===== src/rtl/mips_pkg.sv =====
// Shared definitions for the multi-cycle MIPS-style controller: opcodes, FSM states,
// PC source encodings and the packed control/class payloads.
package mips_pkg;

  localparam int unsigned OP_W    = 4;
  localparam int unsigned PCSRC_W = 2;
  localparam int unsigned CNT_W   = 32;

  localparam logic [OP_W-1:0] OP_ADD  = 4'd0;
  localparam logic [OP_W-1:0] OP_SUB  = 4'd1;
  localparam logic [OP_W-1:0] OP_LT   = 4'd2;
  localparam logic [OP_W-1:0] OP_OR   = 4'd3;
  localparam logic [OP_W-1:0] OP_AND  = 4'd4;
  localparam logic [OP_W-1:0] OP_SHL  = 4'd5;
  localparam logic [OP_W-1:0] OP_ST   = 4'd6;
  localparam logic [OP_W-1:0] OP_LD   = 4'd7;
  localparam logic [OP_W-1:0] OP_SLI  = 4'd8;
  localparam logic [OP_W-1:0] OP_BR   = 4'd9;
  localparam logic [OP_W-1:0] OP_JUMP = 4'd10;

  localparam logic [PCSRC_W-1:0] PCSRC_SEQ = 2'd0;
  localparam logic [PCSRC_W-1:0] PCSRC_BR  = 2'd1;
  localparam logic [PCSRC_W-1:0] PCSRC_JMP = 2'd2;

  typedef enum logic [2:0] {
    S_FETCH,
    S_DECODE,
    S_EXEC,
    S_MEM,
    S_WB,
    S_TRAP
  } state_e;

  typedef struct packed {
    logic rtype;
    logic ld;
    logic st;
    logic sli;
    logic br;
    logic jump;
    logic illegal;
  } op_class_t;

  typedef struct packed {
    logic               mem_req;
    logic               iord;
    logic               ir_write;
    logic               pc_en;
    logic [PCSRC_W-1:0] pc_src;
    logic               reg_wr;
    logic               reg_des;
    logic               alu_src;
    logic               mem2reg;
    logic               mem_rd;
    logic               mem_wr;
    logic               sti;
    logic               illegal;
  } ctrl_t;

endpackage


===== src/rtl/multicycle_ctrl_if.sv =====
// Controller <-> datapath/memory signal bundle; master is the controller side.
interface multicycle_ctrl_if;
  import mips_pkg::*;

  logic [OP_W-1:0]    opcode;
  logic               zero;
  logic               mem_ready;
  logic               mem_req;
  logic               iord;
  logic               ir_write;
  logic               pc_en;
  logic [PCSRC_W-1:0] pc_src;
  logic               reg_wr;
  logic               reg_des;
  logic               alu_src;
  logic               mem2reg;
  logic               mem_rd;
  logic               mem_wr;
  logic               sti;
  logic               illegal;

  modport master (
    input  opcode, zero, mem_ready,
    output mem_req, iord, ir_write, pc_en, pc_src,
           reg_wr, reg_des, alu_src, mem2reg, mem_rd, mem_wr, sti, illegal
  );

  modport slave (
    output opcode, zero, mem_ready,
    input  mem_req, iord, ir_write, pc_en, pc_src,
           reg_wr, reg_des, alu_src, mem2reg, mem_rd, mem_wr, sti, illegal
  );

endinterface


===== src/rtl/multicycle_decode.sv =====
// Combinational opcode -> instruction-class flags.
module multicycle_decode
  import mips_pkg::*;
(
  input  logic [OP_W-1:0] op,
  output op_class_t       cls
);

  always_comb begin
    cls = '0;
    case (op)
      OP_ADD, OP_SUB, OP_LT, OP_OR, OP_AND, OP_SHL: cls.rtype = 1'b1;
      OP_ST:   cls.st      = 1'b1;
      OP_LD:   cls.ld      = 1'b1;
      OP_SLI:  cls.sli     = 1'b1;
      OP_BR:   cls.br      = 1'b1;
      OP_JUMP: cls.jump    = 1'b1;
      default: cls.illegal = 1'b1;
    endcase
  end

endmodule


===== src/rtl/multicycle_ctrl.sv =====
// Multi-cycle FETCH/DECODE/EXEC/MEM/WB sequencer with shared req/ready memory port.
// Optional MULTICYCLE_CTRL_PERF_EN adds cycle and retired-instruction counters.
module multicycle_ctrl
  import mips_pkg::*;
(
  input  logic                clk,
  input  logic                rst_n,
  multicycle_ctrl_if.master   bus
`ifdef MULTICYCLE_CTRL_PERF_EN
  ,
  output logic [CNT_W-1:0]    cycle_cnt,
  output logic [CNT_W-1:0]    instr_cnt
`endif
);

  state_e          state_q, state_d;
  logic [OP_W-1:0] op_q;
  logic [OP_W-1:0] dec_op;
  op_class_t       cls;
  ctrl_t           ctl, ctl_o;

  // op_q is not yet loaded during DECODE, so classify the live IR field there
  assign dec_op = (state_q == S_DECODE) ? bus.opcode : op_q;

  multicycle_decode u_decode (
    .op  (dec_op),
    .cls (cls)
  );

  always_ff @(posedge clk or negedge rst_n) begin
    if (!rst_n) begin
      state_q <= S_FETCH;
      op_q    <= '0;
    end else begin
      state_q <= state_d;
      if (state_q == S_DECODE) op_q <= bus.opcode;
    end
  end

  always_comb begin
    state_d = state_q;
    ctl     = '0;
    case (state_q)
      S_FETCH: begin
        ctl.mem_req = 1'b1;
        ctl.mem_rd  = 1'b1;
        if (bus.mem_ready) begin
          ctl.ir_write = 1'b1;
          ctl.pc_en    = 1'b1;
          ctl.pc_src   = PCSRC_SEQ;
          state_d      = S_DECODE;
        end
      end
      S_DECODE: begin
        if (cls.jump) begin
          ctl.pc_en  = 1'b1;
          ctl.pc_src = PCSRC_JMP;
          state_d    = S_FETCH;
        end else if (cls.illegal) begin
          state_d = S_TRAP;
        end else begin
          state_d = S_EXEC;
        end
      end
      S_EXEC: begin
        ctl.alu_src = cls.ld | cls.st | cls.sli;
        if (cls.br) begin
          ctl.pc_en  = bus.zero;
          ctl.pc_src = PCSRC_BR;
          state_d    = S_FETCH;
        end else if (cls.ld || cls.st) begin
          state_d = S_MEM;
        end else begin
          state_d = S_WB;
        end
      end
      S_MEM: begin
        ctl.mem_req = 1'b1;
        ctl.iord    = 1'b1;
        ctl.alu_src = 1'b1;
        ctl.mem_rd  = cls.ld;
        ctl.mem_wr  = cls.st;
        if (bus.mem_ready) state_d = cls.ld ? S_WB : S_FETCH;
      end
      S_WB: begin
        ctl.reg_wr  = 1'b1;
        ctl.reg_des = cls.rtype;
        ctl.mem2reg = cls.ld;
        ctl.sti     = cls.sli;
        ctl.alu_src = cls.sli;
        state_d     = S_FETCH;
      end
      S_TRAP: begin
        ctl.illegal = 1'b1;
      end
      default: state_d = S_FETCH;
    endcase
  end

  // Reset masks every strobe at once so an in-flight access is abandoned immediately
  always_comb ctl_o = rst_n ? ctl : '0;

  assign bus.mem_req  = ctl_o.mem_req;
  assign bus.iord     = ctl_o.iord;
  assign bus.ir_write = ctl_o.ir_write;
  assign bus.pc_en    = ctl_o.pc_en;
  assign bus.pc_src   = ctl_o.pc_src;
  assign bus.reg_wr   = ctl_o.reg_wr;
  assign bus.reg_des  = ctl_o.reg_des;
  assign bus.alu_src  = ctl_o.alu_src;
  assign bus.mem2reg  = ctl_o.mem2reg;
  assign bus.mem_rd   = ctl_o.mem_rd;
  assign bus.mem_wr   = ctl_o.mem_wr;
  assign bus.sti      = ctl_o.sti;
  assign bus.illegal  = ctl_o.illegal;

`ifdef MULTICYCLE_CTRL_PERF_EN
  // An instruction retires whenever the FSM re-enters FETCH from elsewhere
  always_ff @(posedge clk or negedge rst_n) begin
    if (!rst_n) begin
      cycle_cnt <= '0;
      instr_cnt <= '0;
    end else begin
      if (state_q != S_TRAP) cycle_cnt <= cycle_cnt + CNT_W'(1);
      if (state_d == S_FETCH && state_q != S_FETCH) instr_cnt <= instr_cnt + CNT_W'(1);
    end
  end
`endif

endmodule


===== src/flat_wrapper.sv =====
// flat-port wrapper written by rule: the top's interface ports become plain ports
module multicycle_ctrl_flat import mips_pkg::*;
  (clk, rst_n, bus_opcode, bus_zero, bus_mem_ready, bus_mem_req, bus_iord, bus_ir_write, bus_pc_en, bus_pc_src, bus_reg_wr, bus_reg_des, bus_alu_src, bus_mem2reg, bus_mem_rd, bus_mem_wr, bus_sti, bus_illegal);
  multicycle_ctrl_if bus_i ();
  input  logic clk;
  input  logic rst_n;
  input wire logic [$bits(bus_i.opcode)-1:0] bus_opcode;
  input wire logic [$bits(bus_i.zero)-1:0] bus_zero;
  input wire logic [$bits(bus_i.mem_ready)-1:0] bus_mem_ready;
  output wire logic [$bits(bus_i.mem_req)-1:0] bus_mem_req;
  output wire logic [$bits(bus_i.iord)-1:0] bus_iord;
  output wire logic [$bits(bus_i.ir_write)-1:0] bus_ir_write;
  output wire logic [$bits(bus_i.pc_en)-1:0] bus_pc_en;
  output wire logic [$bits(bus_i.pc_src)-1:0] bus_pc_src;
  output wire logic [$bits(bus_i.reg_wr)-1:0] bus_reg_wr;
  output wire logic [$bits(bus_i.reg_des)-1:0] bus_reg_des;
  output wire logic [$bits(bus_i.alu_src)-1:0] bus_alu_src;
  output wire logic [$bits(bus_i.mem2reg)-1:0] bus_mem2reg;
  output wire logic [$bits(bus_i.mem_rd)-1:0] bus_mem_rd;
  output wire logic [$bits(bus_i.mem_wr)-1:0] bus_mem_wr;
  output wire logic [$bits(bus_i.sti)-1:0] bus_sti;
  output wire logic [$bits(bus_i.illegal)-1:0] bus_illegal;
  assign bus_i.opcode = bus_opcode;
  assign bus_i.zero = bus_zero;
  assign bus_i.mem_ready = bus_mem_ready;
  assign bus_mem_req = bus_i.mem_req;
  assign bus_iord = bus_i.iord;
  assign bus_ir_write = bus_i.ir_write;
  assign bus_pc_en = bus_i.pc_en;
  assign bus_pc_src = bus_i.pc_src;
  assign bus_reg_wr = bus_i.reg_wr;
  assign bus_reg_des = bus_i.reg_des;
  assign bus_alu_src = bus_i.alu_src;
  assign bus_mem2reg = bus_i.mem2reg;
  assign bus_mem_rd = bus_i.mem_rd;
  assign bus_mem_wr = bus_i.mem_wr;
  assign bus_sti = bus_i.sti;
  assign bus_illegal = bus_i.illegal;
  multicycle_ctrl u_core (.clk(clk), .rst_n(rst_n), .bus(bus_i));
endmodule

===== config.mk =====
export PLATFORM = asap7
export DESIGN_NAME = multicycle_ctrl_flat
export DESIGN_NICKNAME = d
export VERILOG_FILES = /design/src/rtl/mips_pkg.sv /design/src/rtl/multicycle_ctrl_if.sv /design/src/rtl/multicycle_decode.sv /design/src/rtl/multicycle_ctrl.sv /design/src/flat_wrapper.sv
export SDC_FILE = /design/constraint.sdc
export NUM_CORES = 1
export LEC_CHECK = 0
export BUFFER_PORTS_ARGS = -buffer_cell BUFx3_ASAP7_75t_R
export CELL_PAD_IN_SITES_DETAIL_PLACEMENT = 2
export CELL_PAD_IN_SITES_GLOBAL_PLACEMENT = 2
export CORE_UTILIZATION = 33
export CORNER = BC
export CTS_CLUSTER_SIZE = 40
export DETAILED_ROUTE_END_ITERATION = 10
export PLACE_DENSITY_LB_ADDON = 0.2
export RECOVER_POWER = 100
export SETUP_SLACK_MARGIN = 50.0
export SKIP_CTS_REPAIR_TIMING = 1
export SLEW_MARGIN = 0
export SYNTH_ARGS = -nofsm -noshare
export SYNTH_HDL_FRONTEND = slang
export SYNTH_HIERARCHICAL = 1
export SYNTH_MINIMUM_KEEP_SIZE = 0
export SYNTH_SLANG_ARGS = --single-unit

===== constraint.sdc =====
# times in ps, capacitances in fF
create_clock -name clk -period 710 [get_ports clk]
set_input_delay 0 -clock clk [delete_from_list [all_inputs] [get_ports clk]]
set_output_delay 0 -clock clk [all_outputs]
set_load 3 [all_outputs]

* After elaboration in Yosys (flattened, before gate mapping)
Cells that the tools add are included.
Word-level totals: flip-flop bits (word level) 7, bits in latches 0, memory bits (writable) 0, ROM bits 0, bits of input ports 8, output and inout bits 14, memories kept 0
Cells by class: add/sub/neg operators 0, multiply operators 0, div/mod/pow operators 0, magnitude comparators 0, eq/ne operators 17, shift-type cells 0, muxes and demuxes 30, bitwise gates (word level) 3, reductions and logical operators 7
Operators with widths (number):
- two-way mux 3 bit | 9
- equality test 4 x 3 -> 1 bit, second input constant | 4
- case mux 3 bit (5 select lines) | 1
- two-way mux 14 bit | 1
- two-way mux 1 bit | 13
- equality test 4 bit, second input constant | 3
- OR reduction 11 bit | 1
- case mux 3 bit (3 select lines) | 1
- equality test 4 x 2 -> 1 bit, second input constant | 2
- two-way mux 4 bit | 2
- equality test 3 x 2 -> 1 bit, second input constant | 2
- equality test 3 bit, second input constant | 2
- OR reduction 6 bit | 1
- equality test 4 x 1 -> 1 bit, second input constant | 1
- logical NOT 4 bit | 1
- inequality test 2 bit, second input constant | 2
- equality test 3 x 1 -> 1 bit, second input constant | 1
- logical NOT 3 bit | 1
- case mux 1 bit (3 select lines) | 1
- AND reduction 3 bit | 1
- two-way mux 2 bit | 1
- OR 1 bit | 2
- case mux 1 bit (2 select lines) | 1
- OR reduction 2 bit | 1
- other kinds (2) | 2

* Logic depth before layout (Yosys ltp)
Gate-level depths: netlist (run 1).
word-level depth 8, depth in mapped cells 12, depth with buffers taken out 10

* Modules after synthesis
Netlist (run 1), hierarchy kept.
By module, submodules not included:
- multicycle_ctrl | instances 1, cells each 68, area an instance 8.267 sq um, sequential area each 2.654 sq um
- multicycle_decode | instances 1, cells each 12, area an instance 1.079 sq um, sequential area each 0.000 sq um

* Worst setup path before layout (run 1)
Ideal clock, no wire load.
path type register to register, start point reg u_core.state_q[1], end point reg u_core.state_q[0], data arrival time 220.1 ps, setup slack 475.3 ps, cell stages (with the launch flop) 10, buffers on the path 1, cell sequence DFFASRHQNx1 > INVx1 > OR3x1 > BUFx3 > OA21x2 > INVx2 > AND4x2 > OR2x2 > AND4x1 > OR4x1
RTL lines:
- start: declaration | RTL line multicycle_ctrl.sv:16 | state_e state_q, state_d;
- start signal: assignment | RTL line multicycle_ctrl.sv:35 | state_q <= state_d;

==> metrics, run 1 <==
Final min period=309 ps; Yosys top cell by area=DFFASRHQNx1; top cells by area, synth=DFFASRHQNx1 28%, AND2x2 10%, OA21x2 9.8%, AND4x2 7.5%, AND3x1 6.6%; Routed WL per cell=1.75 um; TritonCTS clock tree=built; Area growth syn-to-layout=33.4%; post-route DRC violation count=0; H-tree level count=1; YS warnings=34; Final Cycle Share=0.435; startpoint of the worst hold path=bus_opcode[0]; Cell Rows=19; sequential power share=0.233; DR WL M3=135 um; clock-pin slew of the registers on the worst-case setup and hold paths=12 ps; input/output buffers=21; largest net degree at the start of global routing=18; Power, Total=144 uW; Startpoint Class=register; Max FO, Critical Path=10; Placed Cells=141; Core Area=27.1 um^2; synthesized area=9.35 um^2; Tot GR Track Use=0.0656; WL final=265 um; sequential share of the synthesized area=0.284; Slew Limit Fails=0; Hold WS=2.55 ps; RR Endpoint=u_core/state_q[0]$_DFFE_PN0P_; # diodes=0; final hold vios=0; Hold Path End=u_core/op_q[0]$_DFF_PN0_; flops & latches, synth=7; P per Cell Area=11600 nW/um^2; remaining antenna violation count=0; Clk pwr share=0.093; status=finished, final reports clean; register area=2.65 um^2; Crit path arrival time=309 ps; Final Instance Area=12.5 um^2; setup_tns=0 ps; Worst-Margin Slew=68.8 ps; vias in the first global route=839; Max Cap Viol=0; synth unique cells=25; reg2reg path depth=8; RSZ-0062 raised after global routing=false; NumNets Final=122; clk sink count=7; drt first pass iters=2; WL M2=104 um; Final Non-Filler Cells=151; GP Congestion=0.495; CP required=710 ps; die height=7.32 um; share of cells above drive strength 1=0.558; Post-Synthesis Cells=80; worst rel slew slack=0.785; Remaining Overflow, GRT=0; DR WL M4=14 um; DRC marker count from the first detailed-route iteration=19; initial core utilization=0.344; share of power burned in combinational logic=0.675; worst skew pair latency=28 ps; DIE AREA=53.6 um^2; Multi-input gate area=5.42 um^2; Int Power=77.9 uW; vias after detailed routing=851; hold path cells=3; vias per cell=5.64; Critical Path Source=u_core/state_q[2]$_DFFE_PN0P_; Net Sw Power=66.5 uW; Crit. End Element=primary output; Peak supply drop=2.88 mV; share of the synthesized area in the top cell type=0.284; # IOs=22; fill cell count=215; Worst Skew=1.31 ps; Die Width=7.32 um; hold crit path type=in2reg; first-pass GRT wire length=412 um; CTS max path bufs=2; final setup violation count=0; CTS Buf Count=3; R2R Setup Slk=422 ps; leak pwr=0.00746 uW; Critical R2R Launch=u_core/state_q[2]$_DFFE_PN0P_; Mapped Avg Cell Area=0.117 um^2; Setup CP Type=reg2out; achievable frequency=3.24 GHz; Post-DP HPWL=204 um; Root Buffer=BUFx2; cell area after placement=12.1 um^2; sw frac=0.460
## sequential cells by signal, indices dropped and copies added (netlist names)
register,flops
u_core/state_q,3
u_core/op_q,4
## synthesized netlist by cell type
cell type    count
INVx3            2
INVx1            7
DFFASRHQNx1      7
TIEHIx1          1
OAI21x1          1
INVx2            3
OR2x2            1
NOR2x2           1
BUFx6f           2
OA211x2          2
OR3x2            1
OA21x2           9
AND5x1           1
OR4x1            1
BUFx3            1
AO21x1           4
AND3x4           1
AND3x2           1
BUFx2            1
AND4x2           6
AND4x1           2
OR3x1            3
NAND2x1          4
AND3x1           7
AND2x2          11
## per-layer routing
layer / global-route usage / share of wire / up-vias
M7: 0 / 0 / -
M6: 0 / 0 / 0
M5: 0.0346 / 0.042 / 0
M4: 0.0193 / 0.053 / 15
M3: 0.129 / 0.51 / 39
M2: 0.140 / 0.39 / 464
M1: - / - / 333
## kinds of logic after synthesis
| group | after synthesis | synth area share |
|---|---|---|
| AND/OR/NAND/NOR | 40 | 0.423 |
| AO/OA/AOI/OAI | 16 | 0.173 |
| buffers and inverters | 16 | 0.115 |
| flip-flops | 7 | 0.284 |
| other | 1 | 0.00468 |
## layout make-up
class / count / area share
inverter: 12 / 0.0456
sequential: 7 / 0.213
multi-input combinational: 56 / 0.435
tap: 38 / 0.0889
clock buffer: 4 / 0.0234
tie: 7 / 0.0246
timing repair buffer: 27 / 0.170
## power groups by stage
stage / registers, uW / logic [uW] / clock network [uW]
floorplan: 28.6 / 94.4 / 0
global placement: 34.3 / 98.1 / 0
detailed placement: 34.5 / 100 / 0
CTS: 34.1 / 101 / 13.3
global route: 34.3 / 102 / 14.0
finish: 33.6 / 97.4 / 13.4
## cell usage in the layout, fill, tap and decap left out, types with 2 or more instances in the layout
cell and instances:
NAND2x1 4, INVx1 10, DFFASRHQNx1 7, OR3x1 3, AND4x2 4, TIEHIx1 7
OA21x2 9, BUFx3 10, AND3x1 8, AND4x1 4, OA211x2 2, AND2x2 11
AO21x1 4, BUFx2 21
## through the flow
stage          setup WS, ps  utilization
6_report                401        0.459
3_3_place_gp            441        0.446
5_1_grt                 390        0.459
2_1_floorplan           475            -
3_5_place_dp            442        0.446
4_1_cts                 419        0.456
## worst max-delay path by stage
stage | depth (start not counted) | to
floorplan | 9 | u_core/state_q[0]$_DFFE_PN0P_
global placement | 8 | u_core/state_q[0]$_DFFE_PN0P_
detailed placement | 8 | u_core/state_q[1]$_DFFE_PN0P_
CTS | 9 | bus_alu_src
global route | 9 | bus_alu_src
finish | 9 | bus_alu_src
## critical path, cell delays in order, from the launching register on
cell	delay [ps]
DFFASRHQNx1	61
INVx1	27
OR3x1	43
OA21x2	32
INVx1	14
AND4x1	32
OR2x2	21
OA21x2	16
OA21x2	15
BUFx2	16
No activity file was read; power rests on OpenSTA's default activity.
==> run 2: changes to the inputs <==
Settings changed: CORE_UTILIZATION 33 to 31.
Clock period 710 ps to 310 ps, I/O delays scaled along.
==> run 2 against run 1 <==
Against the previous run: count of clock-buffer cells in the layout unchanged; via count rose by 3.2%; power up 150%; hold slack better by 0.88 ps; sequential power increased by 94%; combinational power rose to 2.7 times the previous value; die area increased by 4.7%; clock power up 130%; setup slack worse by 360 ps; critical path depth down 1; first-iteration DRC count is 79% lower; largest cell class unchanged.
==> metrics, run 2 (synthesis results as in run 1) <==
status=finished, final reports clean; Final Non-Filler Cells=160; DR WL M4=16 um; Net Sw Power=157 uW; M3 Usage GRT=0.115; Root Buffer=BUFx2; # diodes=0; Int Power=198 uW; vias after detailed routing=878; Placed Cells=144; Crit path buffers/inverters=3; remaining antenna violation count=0; Clk pwr share=0.085; Final min period=274 ps; CTS max path bufs=2; most frequent cells in the layout=21 x BUFx2, 17 x BUFx3, 11 x AND2x2, 9 x INVx1, 9 x OA21x2; Slew Limit Fails=0; worst path cell trace=INVx1 > OR3x1 > OA21x2 > INVx1 > AND4x1 > AND5x1 > OR3x2 > BUFx2; worst rel slew slack=0.849; drt first pass iters=2; sequential power share=0.184; Startpoint Class=register; DR WL M3=134 um; Post-DP HPWL=206 um; Core Area=29.5 um^2; hold crit path type=in2reg; NumNets Final=129; Top Usage Layer GRT=M2; Setup CP Type=reg2out; Most flops, register=u_core/op_q; Tot GR Track Use=0.0583; number of flip-flops in the largest register=4; Crit. End Element=primary output; Hold Path End=u_core/op_q[2]$_DFF_PN0_; Final Cycle Share=0.883; Peak supply drop=7.17 mV; setup_tns=0 ps; clk sink count=7; vias per cell=5.49; final hold vios=0; M4 Use GR=0.0167; commonest non-fill, non-tap cell in the layout=BUFx2; initial core utilization=0.317; clock-pin slew of the registers on the worst-case setup and hold paths=12 ps; Power, Total=355 uW; Worst Skew=1.31 ps; CTS Buf Count=3; TritonCTS clock tree=built; Cell Rows=20; Crit path arrival time=274 ps; largest net degree at the start of global routing=18; Remaining Overflow, GRT=0; Regs by FF count=u_core/op_q (4), u_core/state_q (3); input/output buffers=21; P per Cell Area=27000 nW/um^2; CP peak stage delay=47 ps; GP Congestion=0.501; worst skew pair latency=28 ps; WL M2=111 um; final setup violation count=0; Critical R2R Launch=u_core/state_q[2]$_DFFE_PN0P_; WL final=275 um; CP top delay family=simple AND/OR/NAND/NOR gates; most used cell, CP=INVx1; GR M2 Demand/Resource=0.121; share of cells above drive strength 1=0.600; achievable frequency=3.65 GHz; DRC marker count from the first detailed-route iteration=4; startpoint of the worst hold path=bus_opcode[2]; Worst-Margin Slew=48.4 ps; hold path cells=3; Max FO, Critical Path=8; sw frac=0.442; RSZ-0062 raised after global routing=false; leak pwr=0.00813 uW; share of power burned in combinational logic=0.731; post-route DRC violation count=0; Area growth syn-to-layout=40.7%; Die Width=7.49 um; die height=7.49 um; fill cell count=216; R2R Setup Slk=55 ps; # IOs=22; slowest CP cell=DFFASRHQNx1; H-tree level count=1; DIE AREA=56.1 um^2; first-pass GRT wire length=416 um; Routed WL per cell=1.72 um; reg2reg path depth=10; vias in the first global route=858; RR Endpoint=u_core/state_q[0]$_DFFE_PN0P_; CP required=310 ps; Max Cap Viol=0
-- run 2: worst reg2reg max path, delay by kind of cell (launching register included) --
family	cells	stage delay [ps]
AO/OA/AOI/OAI	1	21
buffers and inverters	3	46
flip-flops	1	47
AND/OR/NAND/NOR	6	136
-- run 2: power by group through the flow --
stage,Combinational (uW),Sequential [uW],Clock (uW)
2_1_floorplan,216,65.6,0
3_3_place_gp,236,71.3,0
3_5_place_dp,237,71.9,0
4_1_cts,239,71.3,30.8
5_1_grt,272,66.2,32.8
6_report,260,65.3,30.3
-- run 2: final cells by class --
type | count | area, um^2 | share of cell area
clock buffer | 4 | 0.292 | 0.0222
inverter | 12 | 0.569 | 0.0432
multi-input combinational | 56 | 5.44 | 0.414
sequential | 7 | 2.65 | 0.202
tap | 40 | 1.17 | 0.0887
tie | 7 | 0.306 | 0.0233
timing repair buffer | 34 | 2.73 | 0.207
-- run 2: worst max-delay path by stage --
stage,cells after the start,from,end,slack (ps)
after floorplan,9,u_core/state_q[1]$_DFFE_PN0P_,u_core/state_q[0]$_DFFE_PN0P_,75
after global placement,8,u_core/state_q[2]$_DFFE_PN0P_,u_core/state_q[0]$_DFFE_PN0P_,52
after detailed placement,8,u_core/state_q[2]$_DFFE_PN0P_,u_core/state_q[1]$_DFFE_PN0P_,48
after CTS,9,u_core/state_q[2]$_DFFE_PN0P_,bus_alu_src,24
after global routing,8,u_core/state_q[2]$_DFFE_PN0P_,bus_pc_en,28
final,8,u_core/state_q[2]$_DFFE_PN0P_,bus_pc_en,36
-- run 2: layer usage --
| layer | share of wire | up-vias |
|---|---|---|
| M7 | 0 | - |
| M6 | 0 | 0 |
| M5 | 0.044 | 0 |
| M4 | 0.058 | 11 |
| M3 | 0.49 | 37 |
| M2 | 0.40 | 483 |
| M1 | - | 347 |
-- run 2: through the flow --
stage	setup WS [ps]	instance area (um^2)	hold WS, ps	util
5_1_grt	28.2	13.2	2.45	0.447
2_1_floorplan	75.3	9.61	-16.9	-
6_report	36.3	13.2	3.43	0.447
3_5_place_dp	48.1	12.2	4.16	0.416
3_3_place_gp	52.0	12.2	4.57	0.416
4_1_cts	24.3	12.5	-30.2	0.426
==> run 3: changes to the inputs <==
Settings changed: ABC_AREA set to 1, CORE_UTILIZATION 31 to 33.
==> run 3 against run 2 <==
Against the previous run: sequential power shrank 2%; design area is 15% higher; setup slack better by 2.6 ps; register-to-register slack is essentially flat; wire length is 6.9% lower; first-iteration DRC count down 75%; critical path type unchanged; critical endpoint is now bus_alu_src.
==> metrics, run 3 <==
Worst Skew=1.19 ps; WL M2=93 um; CTS max path bufs=2; commonest non-fill, non-tap cell in the layout=BUFx3; NumNets Final=145; Synth top cells by count=15 x NOR2x1, 8 x INVx1, 8 x NAND2x1; hold crit path type=in2reg; initial core utilization=0.343; H-tree level count=1; Max FO, Critical Path=8; Yosys top cell by area=DFFASRHQNx1; CTS Buf Count=3; Power, Total=391 uW; Post-Synthesis Cells=93; Multi-input gate area=6.88 um^2; Tot GR Track Use=0.0535; Peak supply drop=10.1 mV; DRC marker count from the first detailed-route iteration=1; share of the synthesized area in the top cell type=0.236; vias in the first global route=922; Crit. End Element=primary output; status=finished, final reports clean; DR WL M4=13 um; achievable frequency=3.69 GHz; Final Instance Area=15.2 um^2; worst path cell trace=INVx1 > AND3x1 > AO21x1 > INVx2 > NAND2x1 > NOR2x1 > OR4x1 > AO22x2 > BUFx2; Regs by FF count=u_core/op_q (4), u_core/state_q (3); async set or reset register ratio after synthesis=1.00; leak pwr=0.00863 uW; TritonCTS clock tree=built; Die Width=7.83 um; final setup violation count=0; largest net degree at the start of global routing=16; worst skew pair latency=27 ps; cell area after placement=14.3 um^2; share of cells above drive strength 1=0.449; startpoint of the worst hold path=bus_mem_ready; Most flops, register=u_core/op_q; flops & latches, synth=7; Cell Rows=21; RSZ-0062 raised after global routing=false; Final min period=271 ps; CP required=310 ps; reg2reg path depth=11; clk sink count=7; Crit path arrival time=271 ps; WL final=256 um; die height=7.83 um; Critical R2R Launch=u_core/state_q[0]$_DFFE_PN0P_; top cells by area, synth=DFFASRHQNx1 24%, NOR2x1 12%, NAND2x2 6.5%, NAND2x1 6.2%, AOI21x1 5.2%; vias per cell=5.02; fill cell count=250; Post-DP HPWL=207 um; post-route DRC violation count=0; input/output buffers=21; Routed WL per cell=1.44 um; most common cell in the synthesized netlist=NOR2x1; synth unique cells=25; P per Cell Area=25800 nW/um^2; # IOs=22; slowest CP cell=DFFASRHQNx1; Synth Flop Type=DFFASRHQNx1; register area=2.65 um^2; Setup CP Type=reg2out; GP Congestion=0.501; Remaining Overflow, GRT=0; DIE AREA=61.3 um^2; number of flip-flops in the largest register=4; Core Area=32.8 um^2; most frequent cells in the layout=21 x BUFx3, 20 x BUFx2, 16 x NOR2x1, 10 x NAND2x1, 9 x INVx1; Hold WS=0.270 ps; synthesized area=11.2 um^2; final hold vios=0; Root Buffer=BUFx2; Startpoint Class=register; setup_tns=0 ps; sequential share of the synthesized area=0.236; clock-pin slew of the registers on the worst-case setup and hold paths=10 ps; vias after detailed routing=893; first-pass GRT wire length=405 um; Mapped Avg Cell Area=0.121 um^2; Critical Path Source=u_core/state_q[0]$_DFFE_PN0P_; Max Cap Viol=0; hold path cells=4; Final Cycle Share=0.875; drt first pass iters=2; DR WL M3=136 um; Area growth syn-to-layout=35.1%; CP peak stage delay=43 ps; YS warnings=34; Worst-Margin Slew=58.0 ps; # diodes=0; Slew Limit Fails=0; remaining antenna violation count=0; worst rel slew slack=0.819
## run 3: cell types whose count changed in the layout (fill, tap and decap cells not counted), sizes merged, moves of 5 or more
cell and delta:
OA21 -9, AND2 -6, NAND2 +9, AOI21 +5
AND4 -6, NOR2 +17
## run 3: routing by layer
layer	global-route usage	up-vias	part of all wire
M1	-	374	-
M2	0.106	477	0.36
M3	0.111	28	0.53
M4	0.0153	14	0.051
M5	0.0295	0	0.051
M6	0	0	0
M7	0	-	0
## run 3: cell families after synthesis
kind of cell / Yosys count / share of synthesized area
AOI/OAI and AO/OA: 14 / 0.138
buffers and inverters: 19 / 0.119
DFF: 7 / 0.236
other: 1 / 0.00390
and+or+nand+nor: 52 / 0.503
## run 3: per-stage QoR
step / cells / util / worst slack (ps)
2_1_floorplan: 99 / - / 60.3
3_3_place_gp: 161 / 0.436 / 62.4
3_5_place_dp: 161 / 0.436 / 56.9
4_1_cts: 165 / 0.445 / 32.3
5_1_grt: 178 / 0.463 / 27.9
6_report: 178 / 0.463 / 38.8
## run 3: layout make-up
type	instances	share of cell area
Inverter	15	0.0529
Multi-Input combinational cell	66	0.454
Sequential cell	7	0.175
Tie cell	7	0.0202
Clock buffer	4	0.0192
Tap cell	42	0.0808
Timing Repair Buffer	37	0.198
## run 3: path summary, 6_finish.rpt
check,to,slack [ps]
worst max-delay path,bus_alu_src,39
min in group asynchronous,u_core/state_q[1]$_DFFE_PN0P_,15
worst max register to register,u_core/state_q[0]$_DFFE_PN0P_,54
worst min-delay path,u_core/state_q[0]$_DFFE_PN0P_,0.3
worst min register to register,u_core/op_q[0]$_DFF_PN0_,58
max in group asynchronous,u_core/op_q[1]$_DFF_PN0_,280
## run 3: report_power, final
| part | total, uW | internal (uW) | switching [uW] |
|---|---|---|---|
| Clock | 28.7 | 17.0 | 11.8 |
| Combinational | 298 | 110 | 187 |
| Sequential | 64.3 | 56.3 | 8.03 |
## run 3: worst max-delay path, delay by kind of cell, from the launching register on
kind / cells / cell delay (ps)
AND/OR/NAND/NOR: 4 / 101
AO/OA/AOI/OAI: 2 / 53
buffers and inverters: 3 / 43
flip-flops: 1 / 43
